--- src/rtl/mcpu_alu_seq.sv ---
// ---------------------------------------------------------------------------
// mcpu_alu_seq
//
// Sequential, handshaked ALU for the microCPU. The control unit presents an
// opcode and two operands on a valid/ready request channel. The block returns
// the result on a valid/ready response channel. AND/OR/XOR finish one cycle
// after acceptance. ADD is computed bit-serially, LSB first, through a single
// full-adder slice. It therefore takes WORD_SIZE cycles. Opcode encoding and
// result/OVERFLOW meaning are the same as in the combinational MCPU_Alu, so
// either block can sit behind the same issuer.
//
// Ports:
//   clk        rising-edge clock
//   reset      synchronous, active-high reset
//   req_valid  initiator presents opcode/r1/r2
//   req_ready  block can accept a request this cycle (state == IDLE)
//   opcode     00 AND, 01 OR, 10 XOR, 11 ADD (upper bits, if any, ignored)
//   r1, r2     operands A and B
//   resp_valid out/OVERFLOW hold a completed result
//   resp_ready consumer takes the result this cycle
//   out        result, truncated to WORD_SIZE bits
//   OVERFLOW   unsigned carry-out of ADD; 0 for logic ops
// ---------------------------------------------------------------------------
module mcpu_alu_seq #(
    parameter int CMD_SIZE  = 2,
    parameter int WORD_SIZE = 8
) (
    input  logic                 clk,
    input  logic                 reset,
    input  logic                 req_valid,
    output logic                 req_ready,
    input  logic [CMD_SIZE-1:0]  opcode,
    input  logic [WORD_SIZE-1:0] r1,
    input  logic [WORD_SIZE-1:0] r2,
    output logic                 resp_valid,
    input  logic                 resp_ready,
    output logic [WORD_SIZE-1:0] out,
    output logic                 OVERFLOW
);

    localparam int CNT_W = (WORD_SIZE > 2) ? $clog2(WORD_SIZE) : 1;
    localparam logic [CNT_W-1:0] LAST_BIT = CNT_W'(WORD_SIZE - 1);

    localparam logic [1:0] OP_AND = 2'b00;
    localparam logic [1:0] OP_OR  = 2'b01;
    localparam logic [1:0] OP_XOR = 2'b10;
    localparam logic [1:0] OP_ADD = 2'b11;

    typedef enum logic [1:0] {
        IDLE,
        EXEC_LOGIC,
        ADD_RUN,
        RESP
    } state_t;

    state_t state;
    state_t state_next;

    logic [1:0]           op_q;
    logic [WORD_SIZE-1:0] a_q;
    logic [WORD_SIZE-1:0] b_q;
    logic [WORD_SIZE-1:0] out_q;
    logic                 ovf_q;
    logic                 carry_q;
    logic [CNT_W-1:0]     cnt_q;

    logic                 accept;
    logic                 last_bit;
    logic                 slice_a;
    logic                 slice_b;
    logic                 slice_sum;
    logic                 slice_carry;
    logic [WORD_SIZE-1:0] logic_result;
    logic [1:0]           op_low;

    // Only the two low opcode bits carry meaning; wider opcodes are folded
    // down to them, so an unknown encoding behaves like its low 2 bits.
    assign op_low = opcode[1:0];

    // Handshake flags come straight from the state register. req_ready must
    // not depend on req_valid, so an initiator can never form a loop with us.
    assign req_ready  = (state == IDLE);
    assign resp_valid = (state == RESP);
    assign accept     = (state == IDLE) && req_valid;
    assign last_bit   = (cnt_q == LAST_BIT);

    assign out      = out_q;
    assign OVERFLOW = ovf_q;

    // The single full-adder slice used by ADD. The counter picks which bit of
    // the latched operands is being summed this cycle. The running carry
    // links each bit to the next.
    always_comb begin
        slice_a     = a_q[cnt_q];
        slice_b     = b_q[cnt_q];
        slice_sum   = slice_a ^ slice_b ^ carry_q;
        slice_carry = (slice_a & slice_b) | (slice_a & carry_q) | (slice_b & carry_q);
    end

    // One-cycle result for the bitwise operations. ADD never reaches this
    // path, so that encoding just yields zero.
    always_comb begin
        logic_result = '0;
        case (op_q)
            OP_AND:  logic_result = a_q & b_q;
            OP_OR:   logic_result = a_q | b_q;
            OP_XOR:  logic_result = a_q ^ b_q;
            default: logic_result = '0;
        endcase
    end

    // State register. Reset wins over any accept or response handshake
    // that would otherwise happen on the same edge.
    always_ff @(posedge clk) begin
        if (reset) begin
            state <= IDLE;
        end else begin
            state <= state_next;
        end
    end

    // Next-state logic. After an accept, the opcode chooses between the
    // one-cycle logic path and the serial adder. A finished result waits in
    // RESP until the consumer takes it. The return to IDLE happens on the
    // handshake edge itself, so a new request can only be accepted one edge
    // later.
    always_comb begin
        state_next = state;
        case (state)
            IDLE: begin
                if (req_valid) begin
                    state_next = (op_low == OP_ADD) ? ADD_RUN : EXEC_LOGIC;
                end
            end
            EXEC_LOGIC: begin
                state_next = RESP;
            end
            ADD_RUN: begin
                if (last_bit) begin
                    state_next = RESP;
                end
            end
            RESP: begin
                if (resp_ready) begin
                    state_next = IDLE;
                end
            end
            default: begin
                state_next = IDLE;
            end
        endcase
    end

    // Datapath registers. Operands are latched on accept, so the initiator is
    // free to change its inputs afterwards. During ADD each edge writes one
    // result bit and advances the carry. The carry out of the top bit becomes
    // OVERFLOW. Results stay put in RESP and IDLE. A reset drops an
    // in-flight request without a trace.
    always_ff @(posedge clk) begin
        if (reset) begin
            op_q    <= '0;
            a_q     <= '0;
            b_q     <= '0;
            out_q   <= '0;
            ovf_q   <= 1'b0;
            carry_q <= 1'b0;
            cnt_q   <= '0;
        end else begin
            case (state)
                IDLE: begin
                    if (accept) begin
                        op_q    <= op_low;
                        a_q     <= r1;
                        b_q     <= r2;
                        carry_q <= 1'b0;
                        cnt_q   <= '0;
                    end
                end
                EXEC_LOGIC: begin
                    out_q <= logic_result;
                    ovf_q <= 1'b0;
                end
                ADD_RUN: begin
                    out_q[cnt_q] <= slice_sum;
                    carry_q      <= slice_carry;
                    if (last_bit) begin
                        ovf_q <= slice_carry;
                        cnt_q <= '0;
                    end else begin
                        cnt_q <= cnt_q + 1'b1;
                    end
                end
                default: begin
                end
            endcase
        end
    end

endmodule

--- config.mk ---
export PLATFORM = ihp-sg13g2
export DESIGN_NAME = mcpu_alu_seq
export DESIGN_NICKNAME = d
export VERILOG_FILES = /design/src/rtl/mcpu_alu_seq.sv
export SDC_FILE = /design/constraint.sdc
export NUM_CORES = 1
export LEC_CHECK = 0
export ABC_CLOCK_PERIOD_IN_PS = 1600
export BUFFER_PORTS_ARGS = -buffer_cell sg13g2_buf_2
export CORE_MARGIN = 22
export CORE_UTILIZATION = 48
export CTS_BUF_LIST = sg13g2_buf_16
export CTS_CLUSTER_SIZE = 7
export DETAILED_ROUTE_END_ITERATION = 7
export PLACE_DENSITY = 0.75
export SLEW_MARGIN = 20
export SYNTH_ARGS = -nofsm -noshare
export SYNTH_HDL_FRONTEND = slang
export SYNTH_SLANG_ARGS = --single-unit
--- constraint.sdc ---
create_clock -name clk -period 1.6 [get_ports clk]
set_clock_uncertainty 0.15 [all_clocks]
set_input_delay 0.24 -clock clk [delete_from_list [all_inputs] [get_ports clk]]
set_output_delay 0.24 -clock clk [all_outputs]
set_load 0.005 [all_outputs]
# Word-level counts from Yosys, hierarchy flattened
# Index checks and enable logic that the tools add are counted.
[word_totals] reg_bits=33 inputBits=22 output_inout_bits=11 word_cells=63
[classes] add_sub_neg=1 magnitude_cmp=2 n_eq_ne=11 mux=21 bitwise=10 n_reduce_logical=10
[op_table] operator="$pmux W8 S3" n=1
[op_table] operator="$pmux W8 S2" n=1
[op_table] operator="$and A8 B8 Y8" n=1
[op_table] operator="$bwmux W8" n=1
[op_table] operator="$eq A2 B2 Y1 const B" n=4
[op_table] operator="$mux W2" n=4
[op_table] operator="$or A8 B8 Y8" n=1
[op_table] operator="$pmux W2 S4" n=1
[op_table] operator="$xor A8 B8 Y8" n=1
[op_table] operator="$bmux W1 S3" n=2
[op_table] operator="$mux W3" n=2
[op_table] operator="$pmux W3 S2" n=1
[op_table] operator="$reduce_and A2 Y1" n=3
[op_table] operator="$mux W1" n=5
[op_table] operator="$eq A2 B1 Y1 const B" n=2
[op_table] operator="$logic_not A2 Y1" n=2
[op_table] operator="$lt A3 B4 Y1 const B" n=1
[op_table] operator="$ne A2 B1 Y1 const B" n=2
[op_table] operator="$ne A2 B2 Y1 const B" n=2
[op_table] operator="$pmux W1 S2" n=2
[op_table] operator="$reduce_bool A2 Y1" n=2
[op_table] operator="$add A3 B1 Y3 const B" n=1
[op_table] operator="$and A1 B1 Y1" n=3
[op_table] operator="$demux W1 S3" n=1
[op_table] operator="6 further kinds" n=9

# Longest topological paths before layout
# Gate-level depths: netlist of run 1.
[depth] word_depth=7 depth_mapped=8 depth_no_buf=6

# Worst setup path after synthesis of run 1
# Ideal clock, no wire load.
[synth_path] path_kind="reg2reg" startpoint="register cnt_q[1]" endpoint="register ovf_q, in the netlist OVERFLOW" arrival_time_ps=1123 required_ps=1333 slack_ps=210 path_stages_with_launch=9 path_buffers=3 synth_period_minus_slack_ps=1390 path_cell_list="dfrbpq_1 buf_16 buf_8 a21oi_1 a221oi_1 buf_2 nand4_1 o21ai_1 a21o_1"
[synth_between] elab_chain_len=7
[synth_rtl] item="start: declaration" line="65" source="logic [CNT_W-1:0] cnt_q;"
[synth_rtl] item="start signal: assignment" line="190" source="cnt_q <= cnt_q + 1'b1;"
[synth_rtl] item="$bmux W1 S3 (on tied branches)" line="94, 95"
[synth_rtl] item="$mux W1 (on tied branches)" line="94, 95"
[synth_rtl] item="$and A1 B1 Y1" line="97" source="slice_carry = (slice_a & slice_b) | (slice_a & carry_q) | (slice_b & carry_q);"
[synth_rtl] item="$or A1 B1 Y1 (2 in series)" line="97"
[synth_rtl] item="$mux W1" line="186" source="if (last_bit) begin"
[synth_rtl] item="$pmux W1 S2" line="169" source="case (state)"
[synth_rtl] item="end signal: assignment" line="187" source="ovf_q <= slice_carry;"
[synth_rtl] item="end: declaration" line="63" source="logic ovf_q;"
# Parallel ways exist; a longest one is shown, timed or not. The select of a mux whose other input is x is not followed.
# A chain may end at the register's enable or synchronous reset.

# Worst setup path in the final report of run 1
[layout_path] startpoint="register cnt_q[1]" endpoint="register out_q[4], in the netlist out[4]"
[layout_between] elab_chain_len=6
[layout_rtl] item="$lt A3 B4 Y1 (implied by the code), or another cell as far along" line="184" source="out_q[cnt_q] <= slice_sum;"
[layout_rtl] item="$logic_and A1 B1 Y1 (implied by the code), or another cell as far along" line="184"
[layout_rtl] item="$mux W1 (implied by the code) / $xor A1 B1 Y1 (equally long branches)" line="184, 96"
[layout_rtl] item="$demux W1 S3 / $xor A1 B1 Y1 (equally long branches)" line="184, 96"
[layout_rtl] item="$bwmux W8 *" line="184"
[layout_rtl] item="$pmux W8 S2 *" line="169"
[layout_rtl] item="end signal: assignment" line="180" source="out_q <= logic_result;"
[layout_rtl] item="end signal: indexed assignment" line="184"
[layout_rtl] item="end: declaration" line="62" source="logic [WORD_SIZE-1:0] out_q;"
# Every way passes the cells marked *; elsewhere a longest branch is shown, timed or not. The select of a mux whose other input is x is not followed.

==> results of run 1 <==
## how the worst max path moves through the flow
stage	to	startpoint	slack, ps	cells after the start
6_report	out[4]	cnt_q[1]	100	9
5_1_grt	out[4]	cnt_q[1]	6	9
4_1_cts	out[1]	cnt_q[1]	7	7
3_5_place_dp	out[1]	cnt_q[1]	8	7
3_3_place_gp	out[5]	cnt_q[1]	60	7
2_1_floorplan	OVERFLOW	cnt_q[1]	210	8
## registers in the layout (all words and copies together) (netlist names)
register / flops
carry_q: 1
op_q: 2
a_q: 8
out: 8
state: 2
b_q: 8
OVERFLOW: 1
cnt_q: 3
## power by group
group / total [mW] / switching, mW / internal, mW
combinational: 0.341 / 0.200 / 0.141
clock: 1.15 / 0.320 / 0.829
sequential: 1.23 / 0.0395 / 1.19
## layout by cell type, fill, tap and decap left out
master / synthesis / final
nand2_1: 47 / 47
a21oi_1: 39 / 39
buf_2: 3 / 36
tiehi: 1 / 33
dfrbpq_1: 33 / 32
buf_1: 14 / 32
o21ai_1: 25 / 25
nor2_1: 14 / 14
inv_1: 7 / 14
a221oi_1: 14 / 14
nand2b_1: 13 / 13
nand3_1: 12 / 12
buf_16: 1 / 9
nor4_1: 7 / 7
xnor2_1: 6 / 6
or3_1: 6 / 6
and2_1: 6 / 5
nand4_1: 5 / 5
nor3_1: 5 / 5
nor2b_1: 4 / 4
mux2_2: 3 / 3
a22oi_1: 3 / 3
buf_8: 1 / 3
nand3b_1: 2 / 2
a21o_1: 2 / 2
mux2_1: 2 / 2
or2_1: 2 / 2
or4_1: 2 / 2
buf_4: 0 / 2
nand2b_2: 1 / 1
inv_2: 1 / 1
and3_1: 1 / 1
and2_2: 0 / 1
a21oi_2: 1 / 1
nor3_2: 1 / 1
nand2_2: 1 / 1
dfrbpq_2: 0 / 1
## timing repair
item | 4_1_cts | 5_1_grt
setup buffers | 0 | 6
setup endpoints to repair | 1 | 8
resized for setup | 0 | 4
pin swaps | 1 | 6
## cell families (layout without fill, tap and decap cells)
| family | count (synthesis) | in the layout | synth area share [%] |
|---|---|---|---|
| simple gates | 129 | 129 | 28.2 |
| compound gates | 84 | 84 | 21.2 |
| flops | 33 | 33 | 40.0 |
| buf+inv | 27 | 97 | 6.01 |
| xor+xnor | 6 | 6 | 2.15 |
| mux | 5 | 5 | 2.38 |
| other cells | 1 | 33 | 0.179 |
## stage by stage
stage               instances  hold WS [ps]  utilization [%]
floorplan                 317           147                -
global placement          365           166             55.9
detailed placement        365           169             55.9
CTS                       381          78.9             61.3
global route              387          80.6             62.4
finish                    387          88.2             62.4
## final cells by class
| type | instances | share of cell area [%] |
|---|---|---|
| repair buffers | 73 | 12.7 |
| tie cells | 33 | 4.62 |
| clock inverters | 7 | 0.734 |
| flip-flops and latches | 33 | 31.2 |
| inverters | 8 | 0.874 |
| clock buffers | 9 | 7.87 |
| multi-input cells | 224 | 42.0 |
## worst max-delay path, delay by kind of cell, from the launching register on
| kind | cells | cell delay [ps] |
|---|---|---|
| flops | 1 | 220 |
| simple gates | 6 | 650 |
| buf+inv | 3 | 360 |
## metal layers
metal   part of all wire (%)  routed length (µm)
Metal2                    49                4220
Metal3                    43                3680
Metal4                   7.6                 658
Metal5                   1.0                  87
==> flow_summary.yaml, run 1 <==
status:
  status: "completed"
synthesis:
  yosysUniqueCellTypes: 34
  yosysWarnings: 1
  synth_largest_area_cell: "dfrbpq_1"
  synthCells: 285
  synth_area_leaders: "dfrbpq_1 40%, a21oi_1 8.7%, nand2_1 8.4%"
  syn_avg_cell_area_um2: 14.2
  syn_area_um2: 4050
  yosysSeqAreaShare_pct: 40.0
  synth_most_common_cell: "nand2_1"
  ys_ff_latch: 33
  netlist.area_leader.share_pct: 40.0
  synth_common_cells: "47 x nand2_1, 39 x a21oi_1, 33 x dfrbpq_1"
  synth_ff_type: "dfrbpq_1"
drt:
  routed_wl_um: 8640
  first_pass_iters: 4
  drc_errors: 0
  dr_total_vias: 2371
  avgViaCountPerCell: 6.13
  routedWlPerCell_um: 22.3
  ant_nets: 0
  drt_iter0_drc: 179
place:
  io_buffers: 32
  post-place-ws_ps: 7.92
  placed_area_um2: 4650
  hpwlAfterDp_um: 6670
  place_congestion: 0.492
worst_hold_path:
  hold_path_startpoint: "reset"
  hold_path_depth: 2
  hp-class: "in2reg"
  min_delay_worst_endpoint: "state[1]"
die:
  start_util_pct: 48.6
  die_h_um: 136
  die_w_um: 136
  num_rows: 24
  num_tap_cells: 0
  coreArea_um2: 8320
  io_pins: 33
  die_area_um2: 18400
timing:
  final_max_slew_viol_count: 0
  rsz0062_at_grt: "false"
  totalNegativeSetupSlack_ps: 0
  hold_viol: 0
  relSlewSlack_pct: 88.2
  fin_ws_ps: 95.1
  layout_min_cycle_time_ps: 1500
  drv_fanout: 0
  finalCritPeriodShare_pct: 94.1
  setup_viol: 0
  max_freq_mhz: 664
  worstMarginPinSlew_ps: 295
global_routing:
  gr-total-overflow: 0
  busiest_layer: "Metal2"
  grt_max_degree: 9
  antenna_found_initial: 0
  metal2_usage_pct: 17.0
  first_global_vias: 2280
  use_metal3_pct: 10.3
  grt_util_metal4_pct: 0.237
  grt_pass1_wl_um: 13500
  gr-usage-all-layers_pct: 6.67
setup_path:
  critical_path.max_fanout: 8
  cp.required_ps: 1500
  reg2reg_to: "out[4]"
  cp-end-kind: "flop"
  worst_setup_path_start_kind: "flop"
  crit_chain: "buf_4, nand2b_1, nand4_1, nand3_1, buf_1, nor3_2, buf_2, nor4_1, or3_1"
  max_stage_delay_ps: 220
  rr_startpoint: "cnt_q[1]"
  critPathSlowestCell: "dfrbpq_2"
  cp.arrival_ps: 1400
  crit_type: "reg2reg"
  r2r_setup_slack_ps: 100
  reg2reg_depth: 9
cts:
  clk_latency_ps: 160
  cts_tree: "done"
  cts-root-buf: "buf_16"
  cts.sinks: 33
  h-tree-depth: 3
  numCtsBuffers: 9
  clk_path_buf_depth: 2
  hold_buffers: 0
  clk_pin_slew_ps: 20
job:
  drv_cap: 0
cells_and_area:
  fin_area_um2: 5190
  drive_above_1_share_pct: 15.5
  final_nets: 404
  multi_input_area_um2: 2180
  syn_to_final_growth_pct: 28.3
  ff_latch_area_um2: 1620
  fillerInstances: 452
  n_antenna_cell: 0
power:
  ir_drop_mv: 10.1
  power.total_mw: 2.72
  powerDensity_nw_per_um2: 525
  leakage_nw: 224
No activity file was read; power rests on OpenSTA's default activity.
==> run 2: changes to the inputs <==
--- a/config.mk
+++ b/config.mk
@@ -6,13 +6,13 @@
 export NUM_CORES = 1
 export LEC_CHECK = 0
 export ABC_CLOCK_PERIOD_IN_PS = 1600
-export BUFFER_PORTS_ARGS = -buffer_cell sg13g2_buf_2
 export CORE_MARGIN = 22
 export CORE_UTILIZATION = 48
 export CTS_BUF_LIST = sg13g2_buf_16
 export CTS_CLUSTER_SIZE = 7
 export DETAILED_ROUTE_END_ITERATION = 7
-export PLACE_DENSITY = 0.75
+export DONT_BUFFER_PORTS = 1
+export PLACE_DENSITY = 0.7
 export SLEW_MARGIN = 20
 export SYNTH_ARGS = -nofsm -noshare
 export SYNTH_HDL_FRONTEND = slang
==> run 2 against run 1 <==
  * Fmax grew 0.88%
  * Clock power is essentially flat
  * Global-route usage about the same
  * Hold slack lost 50 ps
  * Via count down 6.5%
  * Non-clock buffer count decreased by 36
  * Count of clock-buffer cells in the layout did not move
  * Sequential share of layout area increased by 2.4 points
  * Cell area shrank 6.9%
  * Flip-flop and latch count is the same
  * Cell count fell by 9.3%
  * Core utilization decreased by 4.3 points
==> flow_summary.yaml, run 2 (same netlist as run 1, synthesis figures left out) <==
cts:
  h-tree-depth: 3
  cts-root-buf: "buf_16"
  clk_latency_ps: 160
  clk_pin_slew_ps: 20
  numCtsBuffers: 9
  cts_tree: "done"
  cts.sinks: 33
  clk_path_buf_depth: 2
place:
  place_congestion: 0.484
  hpwlAfterDp_um: 6550
  placed_area_um2: 4310
  post-place-ws_ps: 61.4
  io_buffers: 0
timing:
  fin_ws_ps: 108
  drv_fanout: 0
  totalNegativeSetupSlack_ps: 0
  relSlewSlack_pct: 88.5
  finalCritPeriodShare_pct: 93.2
  worstMarginPinSlew_ps: 289
  rsz0062_at_grt: "false"
  max_freq_mhz: 670
  layout_min_cycle_time_ps: 1490
  hold_viol: 0
  setup_viol: 0
  final_max_slew_viol_count: 0
cells_and_area:
  multi_input_area_um2: 2180
  fillerInstances: 458
  final_cell_mix: "47 x nand2_1, 39 x a21oi_1, 33 x tiehi, 31 x dfrbpq_1, 31 x buf_1"
  n_antenna_cell: 0
  ff_latch_area_um2: 1620
  final_nets: 368
  fin_area_um2: 4830
  syn_to_final_growth_pct: 19.4
  drive_above_1_share_pct: 6.55
  layout_commonest_cell: "nand2_1"
  fin_util_pct: 58.1
die:
  start_util_pct: 48.6
  die_area_um2: 18400
  die_h_um: 136
  num_tap_cells: 0
  die_w_um: 136
  io_pins: 33
  coreArea_um2: 8320
  num_rows: 24
setup_path:
  critical_path.max_fanout: 8
  reg2reg_depth: 8
  crit_chain: "buf_1, nand2b_1, nor2_1, a221oi_1, buf_1, buf_2, a221oi_1, or3_1"
  reg2reg_to: "out[0]"
  r2r_setup_slack_ps: 110
  rr_startpoint: "cnt_q[1]"
  cp.arrival_ps: 1380
  max_stage_delay_ps: 220
  cp-end-kind: "flop"
  cp.required_ps: 1490
  critPathSlowestCell: "dfrbpq_2"
  crit_type: "reg2reg"
  worst_setup_path_start_kind: "flop"
global_routing:
  grt_pass1_wl_um: 13300
  gr-usage-all-layers_pct: 6.63
  antenna_found_initial: 0
  grt_max_degree: 21
  gr-total-overflow: 0
  first_global_vias: 2123
power:
  leakage_nw: 243
  powerDensity_nw_per_um2: 554
  power.total_mw: 2.67
  ir_drop_mv: 4.29
drt:
  routed_wl_um: 8590
  drt_iter0_drc: 151
  metal4_length_um: 254
  routedWlPerCell_um: 24.5
  metal2Wirelength_um: 4470
  wl_metal3_um: 3860
  avgViaCountPerCell: 6.31
  first_pass_iters: 4
  drc_errors: 0
  ant_nets: 0
  dr_total_vias: 2216
job:
  drv_cap: 0
worst_hold_path:
  min_delay_worst_endpoint: "b_q[6]"
  hold_path_depth: 2
  hp-class: "in2reg"
  hold_path_startpoint: "r2[6]"
status:
  status: "completed"
-- run 2: cell types whose count changed in the layout (fill, tap and decap cells not counted) --
cell / delta
buf_8: -3
dfrbpq_1: -1
dfrbpq_2: +1
and2_1: +1
and2_2: -1
buf_4: -1
buf_1: -1
dlygate4sd3_1: +2
buf_2: -33
-- run 2: final cells by class --
type                            count  share of cell area, %
Clock buffer                        9                   8.45
Clock inverter                      7                  0.789
Inverter                            8                  0.939
Multi-Input combinational cell    224                   45.1
Sequential cell                    33                   33.5
Tie cell                           33                   4.96
Timing Repair Buffer               37                   6.20
-- run 2: what timing repair did --
| action | 4_1_cts | 5_1_grt |
|---|---|---|
| gates resized for setup | 0 | 2 |
| endpoints found under the setup margin | 0 | 9 |
| setup buffers | 0 | 1 |
| hold endpoints to repair | 20 | 0 |
| hold buffers | 2 | 0 |
-- run 2: metrics by stage --
stage | hold slack, ps | std cells
after global placement | 160 | 329
final | 38.6 | 351
after CTS | 27.5 | 347
after detailed placement | 161 | 329
after floorplan | 147 | 317
after global routing | 26.7 | 351
-- run 2: worst max path at each step --
stage | end | from | slack (ps) | cells after the start
2_1_floorplan | OVERFLOW | cnt_q[1] | 210 | 8
3_3_place_gp | out[0] | cnt_q[1] | 110 | 7
3_5_place_dp | out[3] | cnt_q[1] | 60 | 7
4_1_cts | out[3] | cnt_q[1] | 50 | 7
5_1_grt | out[2] | cnt_q[1] | 0.7 | 8
6_report | out[0] | cnt_q[1] | 110 | 8
-- run 2: worst max-delay path: cells and delay by family (launching register included) --
kind / cells / cell delay [ps]
buf+inv: 3 / 410
compound gates: 2 / 310
simple gates: 3 / 300
flops: 1 / 220
-- run 2: report_power, final --
| part | total (mW) | switching, mW | internal, mW |
|---|---|---|---|
| Combinational | 0.302 | 0.189 | 0.113 |
| Sequential | 1.24 | 0.0428 | 1.19 |
| Clock | 1.14 | 0.307 | 0.828 |
| Total | 2.67 | 0.539 | 2.13 |
-- run 2: metal layers --
layer	GRT usage (%)	up-vias	part of all wire, %
Metal1	-	1139	-
Metal2	17.5	1028	52
Metal5	0	-	0
Metal4	0	0	3.0
Metal3	10.0	49	45
==> run 3: changes to the inputs <==
==> config.mk (replaced) <==
export PLATFORM = ihp-sg13g2
export DESIGN_NAME = mcpu_alu_seq
export DESIGN_NICKNAME = d
export VERILOG_FILES = /design/src/rtl/mcpu_alu_seq.sv
export SDC_FILE = /design/constraint.sdc
export NUM_CORES = 1
export LEC_CHECK = 0
export ABC_AREA = 1
export ABC_CLOCK_PERIOD_IN_PS = 1600
export CORE_MARGIN = 22
export CORE_UTILIZATION = 48
export CTS_CLUSTER_SIZE = 7
export DETAILED_ROUTE_END_ITERATION = 7
export DONT_BUFFER_PORTS = 1
export PLACE_DENSITY = 0.71
export SYNTH_ARGS = -nofsm -noshare
export SYNTH_HDL_FRONTEND = slang
export SYNTH_SLANG_ARGS = --single-unit
==> run 3 against run 2 <==
  * Area after synthesis fell by 10%
  * Cell area fell by 12%
  * Sequential power increased by 11%
  * Via count is 14% lower
  * Worst setup slack worse by 13 ps
  * Flip-flop and latch count did not move
  * Fmax shrank 0.88%
  * Global-route usage down 0.51 points
  * Non-clock buffer count shrank 6
  * Cell count is 4.0% lower
  * First-iteration DRC count fell by 44%
  * Critical path type unchanged
  * Critical endpoint is now out[1]
==> flow_summary.yaml, run 3 <==
die:
  die_w_um: 131
  num_tap_cells: 0
  start_util_pct: 50.5
  die_h_um: 131
  num_rows: 22
  die_area_um2: 17100
  io_pins: 33
  coreArea_um2: 7190
place:
  post-place-ws_ps: 60.3
  io_buffers: 0
  place_congestion: 0.501
  placed_area_um2: 3840
  dp_cells: 306
  hpwlAfterDp_um: 5710
synthesis:
  ys_ff_latch: 33
  synth_ff_type: "dfrbpq_1"
  syn_area_um2: 3630
  netlist.area_leader.share_pct: 44.6
  synthCells: 271
  yosysSeqAreaShare_pct: 44.6
  yosysWarnings: 1
  synth_most_common_cell: "a21oi_1"
  synth_common_cells: "50 x a21oi_1, 36 x inv_1, 33 x dfrbpq_1"
  synth_largest_area_cell: "dfrbpq_1"
  syn_avg_cell_area_um2: 13.4
  synth_area_leaders: "dfrbpq_1 45%, a21oi_1 13%, o21ai_1 7.8%"
  yosysUniqueCellTypes: 23
cells_and_area:
  n_antenna_cell: 0
  drive_above_1_share_pct: 6.53
  final_cell_mix: "50 x a21oi_1, 43 x inv_1, 33 x tiehi, 32 x dfrbpq_1, 31 x o21ai_1"
  layout_commonest_cell: "a21oi_1"
  final_nets: 354
  syn_to_final_growth_pct: 16.8
  fin_cells: 337
  fin_area_um2: 4240
  fin_util_pct: 59.0
power:
  powerDensity_nw_per_um2: 562
  power.total_mw: 2.38
  leakage_nw: 203
  ir_drop_mv: 4.68
status:
  status: "completed"
drt:
  avgViaCountPerCell: 5.63
  ant_nets: 0
  drt_iter0_drc: 84
  drc_errors: 0
  routedWlPerCell_um: 22.1
  routed_wl_um: 7450
  dr_total_vias: 1896
  first_pass_iters: 4
global_routing:
  first_global_vias: 1873
  grt_pass1_wl_um: 11600
  grt_max_degree: 14
  gr-total-overflow: 0
  gr-usage-all-layers_pct: 6.12
  antenna_found_initial: 0
cts:
  clk_latency_ps: 230
  h-tree-depth: 3
  cts.sinks: 33
  cts-root-buf: "buf_4"
  clk_path_buf_depth: 2
  cts_tree: "done"
  clk_pin_slew_ps: 40
  numCtsBuffers: 9
setup_path:
  cp-end-kind: "flop"
  critical_path.max_fanout: 8
  r2r_setup_slack_ps: 100
  crit_start: "cnt_q[1]"
  cp.required_ps: 1540
  rr_startpoint: "cnt_q[1]"
  crit_type: "reg2reg"
  reg2reg_depth: 11
  cp.arrival_ps: 1450
  worst_setup_path_start_kind: "flop"
  reg2reg_to: "out[1]"
  critPathCapture: "out[1]"
job:
  drv_cap: 0
timing:
  max_freq_mhz: 664
  rsz0062_at_grt: "false"
  worstMarginPinSlew_ps: 220
  totalNegativeSetupSlack_ps: 0
  hold_slack_ps: 10.9
  fin_ws_ps: 95.0
  setup_viol: 0
  hold_viol: 0
  layout_min_cycle_time_ps: 1500
  relSlewSlack_pct: 91.2
  final_max_slew_viol_count: 0
  drv_fanout: 0
  finalCritPeriodShare_pct: 94.1
worst_hold_path:
  hp-class: "in2reg"
## run 3: repair_timing
item,CTS,global route
endpoints found under the setup margin,0,8
gates resized for setup,0,1
hold buffers,5,7
setup buffers,0,1
endpoints found under the hold margin,16,7
## run 3: worst min path at each step
stage / depth (start not counted) / end / slack [ps] / start
final: 2 / a_q[4] / 10 / r1[4]
after global routing: 2 / state[0] / -1 / resp_ready
after CTS: 2 / a_q[7] / 0.5 / r1[7]
after detailed placement: 1 / state[0] / 150 / reset
after global placement: 1 / state[0] / 150 / reset
after floorplan: 2 / b_q[5] / 140 / b_q[5]
## run 3: kinds of logic (layout without fill, tap and decap cells)
logic type             Yosys count  in the layout  share of synthesized area [%]
and+or+nand+nor                 97             97                           22.3
AOI/OAI and AO/OA               88             88                           23.1
buffers and inverters           52             86                           9.85
DFF                             33             33                           44.6
other                            1             33                          0.200
## run 3: area by class of cell
cell class | count | area (µm²)
Clock buffer | 9 | 131
Clock inverter | 7 | 38.1
Fill cell | 392 | 2950
Inverter | 39 | 221
Multi-Input combinational cell | 185 | 1650
Sequential cell | 33 | 1620
Tie cell | 33 | 240
Timing Repair Buffer | 31 | 343
## run 3: power breakdown
group          internal [mW]  total (mW)  switching [mW]
Clock                  0.219       0.437           0.218
Sequential              1.29        1.38          0.0862
Combinational          0.192       0.566           0.374
Total                   1.70        2.38           0.678
## run 3: routing by layer
metal	wire length (µm)	vias up	GRT usage (%)
Metal3	3000	37	8.77
Metal2	4250	828	16.7
Metal1	-	1029	-
Metal5	0	-	0
Metal4	189	2	0
## run 3: worst max-delay path, stage by stage, from the launching register on
cell and delay [ps]:
dfrbpq_1 300, inv_2 80, nor2_2 100, nand2_1 70
o21ai_1 50, nor2_1 70, nor2_2 80, inv_1 60
nand3_1 50, buf_1 160, nand3_1 120, a21oi_1 90
